File: src/rtl/mux4_rr_arbiter.sv
// Round-robin arbiter driving the select lines of a shared 4:1 mux.
// Each grant is capped at HOLD_MAX accepted beats; release and rearbitration share one edge.
module mux4_rr_arbiter #(
  parameter int HOLD_MAX = 4
) (
  input  logic       clk,
  input  logic       rst_n,
  input  logic [3:0] req,
  input  logic       ready,
  output logic [3:0] gnt,
  output logic       s1,
  output logic       s0,
  output logic       valid,
  output logic [3:0] beats
);

  typedef enum logic {IDLE, GRANT} state_t;

  localparam logic [3:0] LAST_BEAT = 4'(HOLD_MAX - 1);

  state_t     state_q, state_d;
  logic [1:0] owner_q, owner_d;
  logic [1:0] ptr_q, ptr_d;
  logic [3:0] beats_q, beats_d;
  logic [3:0] gnt_q, gnt_d;
  logic [1:0] sel_q, sel_d;
  logic [2:0] pick;
  logic       rel;

  // Returns {found, index}; scanning backwards leaves the lowest offset from p as the winner.
  function automatic logic [2:0] rr_pick(input logic [3:0] r, input logic [1:0] p);
    logic [2:0] res;
    logic [1:0] k;
    res = '0;
    for (int i = 3; i >= 0; i--) begin
      k = p + 2'(i);
      if (r[k]) res = {1'b1, k};
    end
    return res;
  endfunction

  always_comb begin
    state_d = state_q;
    owner_d = owner_q;
    ptr_d   = ptr_q;
    beats_d = beats_q;
    gnt_d   = gnt_q;
    sel_d   = sel_q;
    pick    = '0;
    rel     = 1'b0;
    case (state_q)
      IDLE: begin
        beats_d = '0;
        gnt_d   = '0;
        pick    = rr_pick(req, ptr_q);
        if (pick[2]) begin
          state_d = GRANT;
          owner_d = pick[1:0];
          gnt_d   = 4'b0001 << pick[1:0];
          sel_d   = pick[1:0];
        end
      end
      GRANT: begin
        // An owner drop outranks ready, so a dropping owner never gets a beat counted.
        rel = !req[owner_q] || (ready && (beats_q == LAST_BEAT));
        if (rel) begin
          ptr_d   = owner_q + 2'd1;
          pick    = rr_pick(req, owner_q + 2'd1);
          beats_d = '0;
          if (pick[2]) begin
            owner_d = pick[1:0];
            gnt_d   = 4'b0001 << pick[1:0];
            sel_d   = pick[1:0];
          end else begin
            state_d = IDLE;
            gnt_d   = '0;
          end
        end else if (ready) begin
          beats_d = beats_q + 4'd1;
        end
      end
      default: begin
        state_d = IDLE;
        gnt_d   = '0;
        beats_d = '0;
      end
    endcase
  end

  always_ff @(posedge clk or negedge rst_n) begin
    if (!rst_n) begin
      state_q <= IDLE;
      owner_q <= '0;
      ptr_q   <= '0;
      beats_q <= '0;
      gnt_q   <= '0;
      sel_q   <= '0;
    end else begin
      state_q <= state_d;
      owner_q <= owner_d;
      ptr_q   <= ptr_d;
      beats_q <= beats_d;
      gnt_q   <= gnt_d;
      sel_q   <= sel_d;
    end
  end

  assign gnt   = gnt_q;
  assign s1    = sel_q[1];
  assign s0    = sel_q[0];
  assign valid = |gnt_q;
  assign beats = beats_q;

endmodule

File: config.mk
export PLATFORM = asap7
export DESIGN_NAME = mux4_rr_arbiter
export DESIGN_NICKNAME = d
export VERILOG_FILES = /design/src/rtl/mux4_rr_arbiter.sv
export SDC_FILE = /design/constraint.sdc
export NUM_CORES = 1
export LEC_CHECK = 0
export BUFFER_PORTS_ARGS = -buffer_cell BUFx3_ASAP7_75t_R
export CORE_MARGIN = 1.5
export CORE_UTILIZATION = 50
export CORNER = TC
export CTS_CLUSTER_SIZE = 30
export DETAILED_ROUTE_END_ITERATION = 8
export PLACE_DENSITY_LB_ADDON = 0.08
export SLEW_MARGIN = 20
export SYNTH_ARGS = -nofsm -noshare
export SYNTH_HDL_FRONTEND = slang
export SYNTH_SLANG_ARGS = --single-unit
File: constraint.sdc
# times in ps, capacitances in fF
create_clock -name clk -period 323 [get_ports clk]
set_input_delay 48.45 -clock clk [delete_from_list [all_inputs] [get_ports clk]]
set_output_delay 48.45 -clock clk [all_outputs]
set_load 5 [all_outputs]
# Word-level counts from Yosys, hierarchy flattened

Index checks and enable logic that the tools add are counted.

Reductions and logical operators: 6
$add $sub $neg: 8
Bitwise gates (word level): 1
Mux-type cells: 44
Equal/unequal tests: 5
$lt $le $gt $ge: 9
Shift-type cells: 2

Operator list:

| operator              | number |
|---|---|
| $mux W3               | 11 |
| $lt A2 B3 Y1 const B  | 9 |
| $mux W4               | 5 |
| $bmux W1 S2           | 9 |
| $pmux W4 S2           | 2 |
| $mux W1               | 12 |
| $add A2 B2 Y2 const B | 4 |
| $shl A1 B2 Y4 const A | 2 |
| $add A2 B1 Y2 const B | 3 |
| $mux W2               | 3 |
| $ne A2 B1 Y1 const B  | 3 |
| $add A4 B1 Y4 const B | 1 |
| $eq A4 B2 Y1 const B  | 1 |
| $pmux W2 S2           | 1 |
| $reduce_or A4 Y1      | 1 |
| $ne A3 B2 Y1 const B  | 1 |
| $reduce_and A3 Y1     | 1 |
| $pmux W1 S2           | 1 |
| $reduce_and A2 Y1     | 1 |
| $logic_and A1 B1 Y1   | 1 |
| $logic_not A1 Y1      | 1 |
| $logic_or A1 B1 Y1    | 1 |
| $not A1 Y1            | 1 |

Word-level logic and storage cells: 80
Bits in registers: 13

# Longest topological paths before layout

Gate-level depths: netlist of run 1.

Depth in word-level cells: 14
Gate-level depth with buffers: 7
Depth with buffers taken out: 5

# Worst setup path before layout of run 1

Ideal clock, no wire load.

Path type: register -> register
Start point: register beats_q[2], in the netlist beats[2]
End point: register gnt_q[0], in the netlist gnt[0]
Buffers on the path: 1
Cell stages (with the launch flop): 7
Data required time: 295.2 ps
Slack: 66.3 ps
Period minus slack after synthesis: 256.7 ps
Setup time: 27.8 ps
Arrival: 228.9 ps
Cells stage by stage: DFFASRHQNx1 -> INVx3 -> OR5x1 -> AND4x2 -> BUFx6f -> OR4x1 -> OAI22x1

Cells in the longest elaborated chain, start to end: 4

RTL lines:

| element                | line | RTL |
|---|---|---|
| from (decl)            | 24   | `logic [3:0] beats_q, beats_d;` |
| from (signal assigned) | 102  | `beats_q <= beats_d;` |
| $eq A4 B2 Y1           | 65   | `rel = !req[owner_q] \|\| (ready && (beats_q == LAST_BEAT));` |
| $logic_and A1 B1 Y1    | 65   |  |
| $logic_or A1 B1 Y1     | 65   |  |
| $ne A2 B1 Y1 (no line) | --   |  |
| to (signal assigned)   | 103  | `gnt_q <= gnt_d;` |
| to (decl)              | 25   | `logic [3:0] gnt_q, gnt_d;` |

No other way between the ends.
A chain may end at the register's enable or synchronous reset.

==> results of run 1 <==
[per-layer routing]
layer / track usage, % / up-vias
M7: 0 / -
M6: 0 / 0
M5: 1.789 / 0
M4: 2.113 / 22
M3: 11.16 / 61
M2: 10.56 / 612
M1: - / 433
[flip-flops by register name, indices dropped and copies added, names as in the netlist]
| name | flops |
|---|---|
| ptr_q | 2 |
| state_q | 1 |
| gnt | 4 |
| beats | 4 |
| sel_q | 2 |
[power groups by stage]
stage               Combinational [uW]  Clock [uW]  Sequential [uW]
floorplan                          201           0             86.6
global placement                   213           0             98.8
detailed placement                 214           0             99.5
CTS                                215        28.3             98.1
global route                       223        30.1             99.7
finish                             214        27.8             98.3
[layout make-up]
cell class              count  area, um^2  area share [%]
clock buffers               4      0.2916           1.657
repair buffers             18       1.560           8.865
inverters                  20      0.9914           5.634
multi-input cells          70       8.150           46.31
flip-flops and latches     13       4.928           28.00
tie cells                  13      0.5686           3.231
well taps                  38       1.108           6.297
[cells by family after synthesis]
family / Yosys count
AO/OA/AOI/OAI: 37
AND/OR/NAND/NOR: 30
buffers and inverters: 28
flip-flops: 13
XOR/XNOR: 3
other: 1
[synth_stat cells]
cell and number:
OA31x2 1, AOI22x1 1, OR3x1 2, OR2x2 1, AOI211x1 3, AND5x1 2, AO211x2 2, OA211x2 2
DFFASRHQNx1 13, OR5x1 1, AND4x2 1, TIEHIx1 1, XNOR2x2 3, AOI221x1 2, OA21x2 6, OR4x1 2
BUFx6f 5, OAI21x1 2, AO21x1 10, AND4x1 2, BUFx2 1, NOR2x1 4, AO22x1 1, AND2x2 8
INVx1 14, AND3x1 2, OA222x2 1, AO221x1 4, INVx2 4, BUFx3 1, NAND2x1 5, BUFx4f 1
INVx3 2, AO32x1 1, OAI22x1 1
[path summary, 6_finish.rpt]
kind / cells past startpoint / endpoint / start / slack, ps
max: 5 / gnt[3]$_DFFE_PN0P_ / sel_q[0]$_DFFE_PN0P_ / 43
min: 2 / beats[1]$_DFFE_PN0P_ / rst_n / 14
max reg2reg: 5 / gnt[3]$_DFFE_PN0P_ / sel_q[0]$_DFFE_PN0P_ / 43
min reg2reg: 1 / gnt[0]$_DFFE_PN0P_ / gnt[0]$_DFFE_PN0P_ / 64
max in group asynchronous: 2 / ptr_q[0]$_DFFE_PN0P_ / rst_n / 293
min in group clk: 3 / beats[1]$_DFFE_PN0P_ / ready / 46
[through the flow]
stage	instance area (um^2)	cells
6_report	17.60	176
5_1_grt	17.60	176
4_1_cts	17.60	176
3_5_place_dp	17.23	171
3_3_place_gp	17.23	171
2_1_floorplan	15.64	124
[timing repair]
item	CTS	global route
hold buffers	1	0
setup buffers	0	0
resized for setup	0	0
hold endpoints to repair	13	0
setup endpoints to repair	0	0
[critical path: cells and delay by family, from the launching register on]
kind	cells	cell delay [ps]
buffers and inverters	1	29
flip-flops	1	96
AND/OR/NAND/NOR	1	52
AO/OA/AOI/OAI	3	85
==> flow_summary_export.csv, run 1 <==
group,metric,value,unit
clock_tree,clock_sinks,13,
worst_setup_path,critPathKind,"flip-flop to flip-flop",
placement,port_buffers,17,
sta,hold_violations,0,
run,maxCapViolations,0,
sta,drv_slew,0,
worst_setup_path,worstPathCellList,"INVx3, AO211x2, AND4x2, AO221x1, OA21x2",
layout,nets,146,
logic_synthesis,synth_fa_ha_area_share,0,%
global_routing,grt_max_degree,14,
layout,drive_gt1_share,38.41,%
drt,first_iter_violations,20,
floorplanning,io_pins,18,
drt,m2_length,107,um
worst_setup_path,crit_path_max_fanout,10,
logic_synthesis,synth_xor_area_share,3.182,%
logic_synthesis,synth_compound_area_share,32.21,%
floorplanning,die_width,8.498,um
pwr,power.share.clock,8.2,%
drt,wirelength,294,um
worst_setup_path,arrival,305,ps
sta,rsz0062_at_grt,"false",
pwr,design_power_total,340.1,uW
logic_synthesis,synth.cell_area,15.12,um^2
logic_synthesis,synthTopCellsByArea,"DFFASRHQNx1 (33%), AO21x1 (5.8%), BUFx6f (4.8%)",
floorplanning,initial_core_util,54.04,%
worst_setup_path,required,349,ps
layout,final_common_cell,"BUFx3",
logic_synthesis,synth_largest_area_cell,"DFFASRHQNx1",
layout,fillCellCount,153,
pwr,worst_ir_drop_vdd,0.007915,V
sta,worst_pin_slew,89.70,ps
sta,relSlewSlack,71.97,%
sta,setup_viol,0,
drt,wl_m3,151,um
clock_tree,cts_made_buffers,3,
pwr,p_per_area,19320,nW/um^2
placement,hpwl,234.7,um
clock_tree,h-tree-depth,1,
global_routing,grt_pass1_wl,475,um
sta,hold_slack,14.22,ps
sta,fmax,3577,MHz
pwr,p_comb_share,62.9,%
logic_synthesis,synth-simple-area-share,18.51,%
floorplanning,rows,19,
worst_setup_path,slowest_delay,96,ps
logic_synthesis,synth_comb_area_leader,"compound AO/OA/AOI/OAI gates",
floorplanning,die_h,8.498,um
pwr,p_sw_share,45.51,%
floorplanning,core,27.98,um^2
sta,period_share,86.55,%
pwr,p_seq_share,28.9,%
drt,ant_nets,0,
drt,drc,0,
sta,fin_skew,2.575,ps
clock_tree,cts_tree,"done",
drt,drtPass1Iterations,3,
worst_setup_path,cp-start-kind,"flip-flop",
drt,wl_m4,21,um
pwr,power_switching,154.8,uW
drt,vias_per_cell,6.409,
global_routing,grt_overflow,0,
clock_tree,cts.clk_slew.worst_paths,23,ps
floorplanning,die_area,72.22,um^2
logic_synthesis,ys_ff_latch,13,
sta,fin_setup_tns,0,ps
global_routing,grt_pass1_vias,1085,
logic_synthesis,avgSynthCellArea,0.1350,um^2
global_routing,grt_util_all_layers,5.284,%
logic_synthesis,postSynthCellCount,112,
logic_synthesis,yosysWarningCount,1,
sta,post-route-min-period,279.6,ps
min_path,worstHoldPathType,"input port to asynchronous set/reset pin",
drt,vias,1128,
layout,area_growth,16.40,%
logic_synthesis,ys_seq_area_share,32.59,%
placement,place_congestion,0.4995,
layout,diodes,0,
logic_synthesis,ys_types,35,
sta,finalWorstSetupSlack,43.43,ps
outcome,status,"complete, no violations",
drt,wire_per_inst,1.670,um
pwr,internal-power,185.3,uW
logic_synthesis,synth_top_area_share,32.59,%
placement,preCtsSetupSlack,50.58,ps
worst_setup_path,cp_slowest_cell,"DFFASRHQNx1",
worst_setup_path,cp-end-kind,"flip-flop",
clock_tree,clockBufferDepth,2,
drt,top_layer_used,"M5",
layout,final_cell_mix,"BUFx3 (17), INVx1 (14), DFFASRHQNx1 (13), TIEHIx1 (13), AO21x1 (10)",
pwr,p_leak,0.01146,uW
layout,finish.utilization,62.90,%
clock_tree,cts-root-buf,"BUFx2",
clock_tree,worstSkewPairLatency,42,ps
Note: power is estimated with default switching activity, not from simulation.
==> run 2, diff against run 1 <==
--- a/config.mk
+++ b/config.mk
@@ -11,7 +11,7 @@
 export CORNER = TC
 export CTS_CLUSTER_SIZE = 30
 export DETAILED_ROUTE_END_ITERATION = 8
-export PLACE_DENSITY_LB_ADDON = 0.08
+export PLACE_DENSITY = 0.82
 export SLEW_MARGIN = 20
 export SYNTH_ARGS = -nofsm -noshare
 export SYNTH_HDL_FRONTEND = slang
==> run 2 against run 1 <==
Clock skew increased by 0.98 ps. Via count is essentially flat. Worst hold slack worse by 0.99 ps. Clock-buffer cell count unchanged. Die area did not move. Critical path depth stayed put. Critical endpoint is now sel_q[1]$_DFFE_PN0P_. Largest power group unchanged. Highest routed layer unchanged.
==> flow_summary_export.csv, run 2 (synthesized netlist as in run 1, its figures left out) <==
group,metric,value,unit
sta,worst_pin_slew,88.03,ps
clock_tree,cts_tree,"done",
global_routing,grt_overflow,0,
clock_tree,clock_sinks,13,
worst_setup_path,cp_slowest_cell,"DFFASRHQNx1",
sta,fmax,3572,MHz
pwr,p_leak,0.01170,uW
sta,fin_setup_tns,0,ps
global_routing,top_usage_layer,"M2",
worst_setup_path,slowest_delay,96,ps
placement,place_congestion,0.4999,
drt,wirelength,294,um
floorplanning,io_pins,18,
clock_tree,h-tree-depth,1,
sta,hold_violations,0,
sta,setup_viol,0,
layout,diodes,0,
floorplanning,die_width,8.498,um
clock_tree,cts_setup_buffers,0,
worst_setup_path,arrival,308,ps
drt,ant_nets,0,
sta,period_share,86.66,%
sta,rsz0062_at_grt,"false",
placement,place_inst,171,
clock_tree,cts_made_buffers,3,
sta,post-route-min-period,279.9,ps
placement,port_buffers,17,
drt,vias,1129,
global_routing,grt_pass1_vias,992,
worst_setup_path,cp-end-kind,"flip-flop",
layout,nets,146,
global_routing,grt_max_degree,14,
worst_setup_path,required,351,ps
sta,relSlewSlack,72.49,%
clock_tree,worstSkewPairLatency,42,ps
layout,area_growth,17.27,%
floorplanning,rows,19,
pwr,worst_ir_drop_vdd,0.008283,V
global_routing,grt_use_m2,11.24,%
sta,fin_skew,3.552,ps
layout,drive_gt1_share,38.41,%
worst_setup_path,cp-start-kind,"flip-flop",
floorplanning,core,27.98,um^2
worst_setup_path,crit_path_max_fanout,10,
min_path,worstHoldPathType,"input port to asynchronous set/reset pin",
layout,final_cell_mix,"BUFx3 (17), INVx1 (14), DFFASRHQNx1 (13), TIEHIx1 (13), AO21x1 (10)",
layout,final_common_cell,"BUFx3",
clock_tree,cts_resized,0,
floorplanning,die_h,8.498,um
worst_setup_path,critPathBufInv,1,
global_routing,grtUsagem4,1.526,%
layout,final_cells,176,
sta,drv_slew,0,
placement,hpwl,232.8,um
global_routing,grt_util_all_layers,5.074,%
clock_tree,cts-root-buf,"BUFx2",
drt,drc,0,
floorplanning,die_area,72.22,um^2
global_routing,m3_usage,10.32,%
worst_setup_path,critPathKind,"flip-flop to flip-flop",
clock_tree,cts.clk_slew.worst_paths,26,ps
clock_tree,clockBufferDepth,2,
run,maxCapViolations,0,
global_routing,grt_pass1_wl,460,um
pwr,p_per_area,19790,nW/um^2
worst_setup_path,worstPathCellList,"INVx3, AO211x2, AND4x2, OR4x1, AND2x2",
outcome,status,"complete, no violations",
clock_tree,hold_buffers,1,
floorplanning,initial_core_util,54.04,%
drt,vias_per_cell,6.415,
drt,wire_per_inst,1.670,um
drt,drtPass1Iterations,4,
pwr,design_power_total,350.9,uW
worst_setup_path,r2r_setup_slack,43,ps
worst_setup_path,crit_family,"simple AND/OR/NAND/NOR gates",
drt,first_iter_violations,45,
==> run 2: power by group <==
group / switching [uW] / internal (uW)
clock network: 16.3 / 22.4
registers: 26.3 / 70.6
logic: 113 / 102
total: 156 / 195
==> run 2: through the flow <==
stage,instance area [um^2],setup slack (ps),hold slack [ps],utilization [%]
6_report,17.73,43.08,13.24,63.37
5_1_grt,17.73,37.73,11.74,63.37
4_1_cts,17.73,44.85,13.06,63.37
3_5_place_dp,17.23,48.14,49.20,61.59
3_3_place_gp,17.23,50.60,48.96,61.59
2_1_floorplan,15.64,66.30,27.29,-
==> run 2: worst paths after layout <==
kind | startpoint | endpoint | cells past startpoint
max | sel_q[0]$_DFFE_PN0P_ | sel_q[1]$_DFFE_PN0P_ | 5
min | rst_n | beats[1]$_DFFE_PN0P_ | 2
max reg2reg | sel_q[0]$_DFFE_PN0P_ | sel_q[1]$_DFFE_PN0P_ | 5
min reg2reg | gnt[0]$_DFFE_PN0P_ | gnt[0]$_DFFE_PN0P_ | 1
max in group asynchronous | rst_n | gnt[3]$_DFFE_PN0P_ | 2
min in group clk | ready | beats[1]$_DFFE_PN0P_ | 3
==> run 2: layout make-up <==
| cell class | count | area (um^2) |
|---|---|---|
| Fill cell | 148 | 10.25 |
| Multi-Input combinational cell | 70 | 8.150 |
| Sequential cell | 13 | 4.928 |
| Timing Repair Buffer | 18 | 1.560 |
| Tap cell | 38 | 1.108 |
| Inverter | 20 | 0.9914 |
| Tie cell | 13 | 0.5686 |
| Clock buffer | 4 | 0.4228 |
==> run 2: layer usage <==
layer  share of wire (%)  wire length, um  vias to the layer above
M4                   8.5               25                       11
M6                     0                0                        0
M3                    50              147                       68
M2                    37              109                      617
M5                   3.7               11                        0
M7                     0                0                        -
M1                     -                -                      433
==> run 3, diff against run 2 <==
--- a/config.mk
+++ b/config.mk
@@ -9,6 +9,7 @@
 export CORE_MARGIN = 1.5
 export CORE_UTILIZATION = 50
 export CORNER = TC
+export CTS_BUF_LIST = BUFx8_ASAP7_75t_R BUFx16f_ASAP7_75t_R
 export CTS_CLUSTER_SIZE = 30
 export DETAILED_ROUTE_END_ITERATION = 8
 export PLACE_DENSITY = 0.82
==> run 3 against run 2 <==
Clock power rose by 28%. Setup slack better by 1.6 ps. First-iteration DRC count fell by 44%. Sequential power about the same. Sequential share of layout area shrank 0.14 points. Non-clock buffer count shrank 1. Die area unchanged. Largest cell class unchanged.
==> flow_summary_export.csv, run 3 (synthesized netlist as in run 1, its figures left out) <==
group,metric,value,unit
placement,place_inst,171,
drt,wire_per_inst,1.634,um
layout,final_common_cell,"BUFx3",
floorplanning,io_pins,18,
clock_tree,clockBufferDepth,2,
sta,relSlewSlack,72.77,%
min_path,worstHoldPathType,"input port to asynchronous set/reset pin",
clock_tree,h-tree-depth,1,
global_routing,grt_max_degree,14,
clock_tree,cts_tree,"done",
pwr,worst_ir_drop_vdd,0.009094,V
pwr,internal-power,205.3,uW
sta,rsz0062_at_grt,"false",
layout,fillCellCount,153,
drt,top_layer_used,"M5",
sta,period_share,86.18,%
global_routing,grt_pass1_vias,992,
pwr,power.share.clock,13.7,%
clock_tree,hold_buffers,0,
clock_tree,cts-root-buf,"BUFx8",
clock_tree,cts_setup_buffers,0,
pwr,p_comb_share,59.4,%
worst_setup_path,arrival,305,ps
sta,hold_violations,0,
pwr,design_power_total,361.6,uW
floorplanning,rows,19,
pwr,p_leak,0.01189,uW
worst_setup_path,critPathKind,"flip-flop to flip-flop",
placement,place_congestion,0.4999,
layout,nets,145,
drt,wl_m4,26,um
pwr,p_per_area,20300,nW/um^2
layout,drive_gt1_share,37.96,%
placement,port_buffers,17,
clock_tree,cts_made_buffers,3,
sta,fin_skew,1.468,ps
drt,drtPass1Iterations,2,
run,maxCapViolations,0,
worst_setup_path,crit_path_max_fanout,10,
worst_setup_path,cp-start-kind,"flip-flop",
drt,vias_per_cell,6.423,
clock_tree,clock_sinks,13,
drt,wl_m3,139,um
clock_tree,worstSkewPairLatency,43,ps
floorplanning,die_h,8.498,um
drt,m2_length,105,um
floorplanning,die_width,8.498,um
sta,worst_pin_slew,87.14,ps
global_routing,grt_pass1_wl,452,um
drt,drc,0,
floorplanning,initial_core_util,54.04,%
drt,wirelength,286,um
floorplanning,core,27.98,um^2
sta,fin_setup_tns,0,ps
drt,vias,1124,
sta,post-route-min-period,278.4,ps
layout,final_cell_mix,"BUFx3 (17), INVx1 (14), DFFASRHQNx1 (13), TIEHIx1 (13), AO21x1 (10)",
sta,hold_slack,2.384,ps
sta,drv_slew,0,
placement,hpwl,232.8,um
clock_tree,cts.clk_slew.worst_paths,13,ps
floorplanning,die_area,72.22,um^2
global_routing,grt_overflow,0,
layout,final_cells,175,
pwr,p_sw_share,43.24,%
outcome,status,"complete, no violations",
layout,area_growth,17.84,%
drt,first_iter_violations,25,
pwr,power_switching,156.4,uW
sta,setup_viol,0,
pwr,p_seq_share,26.9,%
worst_setup_path,cp-end-kind,"flip-flop",
drt,ant_nets,0,
clock_tree,cts_resized,0,
layout,finish.utilization,63.68,%
worst_setup_path,required,350,ps
layout,diodes,0,
global_routing,grt_util_all_layers,5.054,%
sta,fmax,3593,MHz
[run 3: cell count changes in the layout (fill, tap and decap cells not counted)]
| cell | before | now |
|---|---|---|
| BUFx2 | 4 | 0 |
| BUFx8 | 0 | 3 |
| BUFx10 | 1 | 0 |
| INVx2 | 4 | 5 |
[run 3: per-layer routing]
metal,global-route usage (%),vias up
M1,-,431
M4,1.878,13
M7,0,-
M5,2.027,0
M6,0,0
M2,11.03,602
M3,9.782,78
[run 3: layout make-up]
type                            instances  area, um^2  share of cell area (%)
Clock buffer                            3      0.5249                   2.946
Clock inverter                          1     0.05832                  0.3273
Inverter                               20      0.9914                   5.565
Multi-Input combinational cell         70       8.150                   45.74
Sequential cell                        13       4.928                   27.66
Timing Repair Buffer                   17       1.487                   8.347
Tap cell                               38       1.108                   6.219
Tie cell                               13      0.5686                   3.191
[run 3: worst paths after layout]
kind                                 startpoint                    to  slack [ps]  cells after the start
setup / recovery           sel_q[0]$_DFFE_PN0P_    gnt[3]$_DFFE_PN0P_          45                      5
hold / removal                            rst_n  beats[1]$_DFFE_PN0P_           2                      1
setup reg to reg           sel_q[0]$_DFFE_PN0P_    gnt[3]$_DFFE_PN0P_          45                      5
hold reg to reg              gnt[0]$_DFFE_PN0P_    gnt[0]$_DFFE_PN0P_          62                      1
max in group asynchronous                 rst_n    gnt[3]$_DFFE_PN0P_         309                      1
min in group clk                          ready  beats[1]$_DFFE_PN0P_          46                      3
[run 3: worst max-delay path, stage by stage, from the launching register on]
cell,delay (ps)
DFFASRHQNx1,92
INVx3,29
AO211x2,35
AND4x2,53
AO221x1,29
OA21x2,21
[run 3: power by group through the flow]
stage	logic, uW	clock network [uW]	registers, uW
2_1_floorplan	201	0	86.6
3_3_place_gp	212	0	97.3
3_5_place_dp	215	0	98.3
4_1_cts	215	50.4	97.4
5_1_grt	223	52.4	99.2
6_report	215	49.7	97.2
[run 3: through the flow]
stage	setup WS [ps]	instance area (um^2)
5_1_grt	38.92	17.82
3_3_place_gp	50.60	17.23
2_1_floorplan	66.30	15.64
4_1_cts	47.08	17.82
6_report	44.64	17.82
3_5_place_dp	48.14	17.23
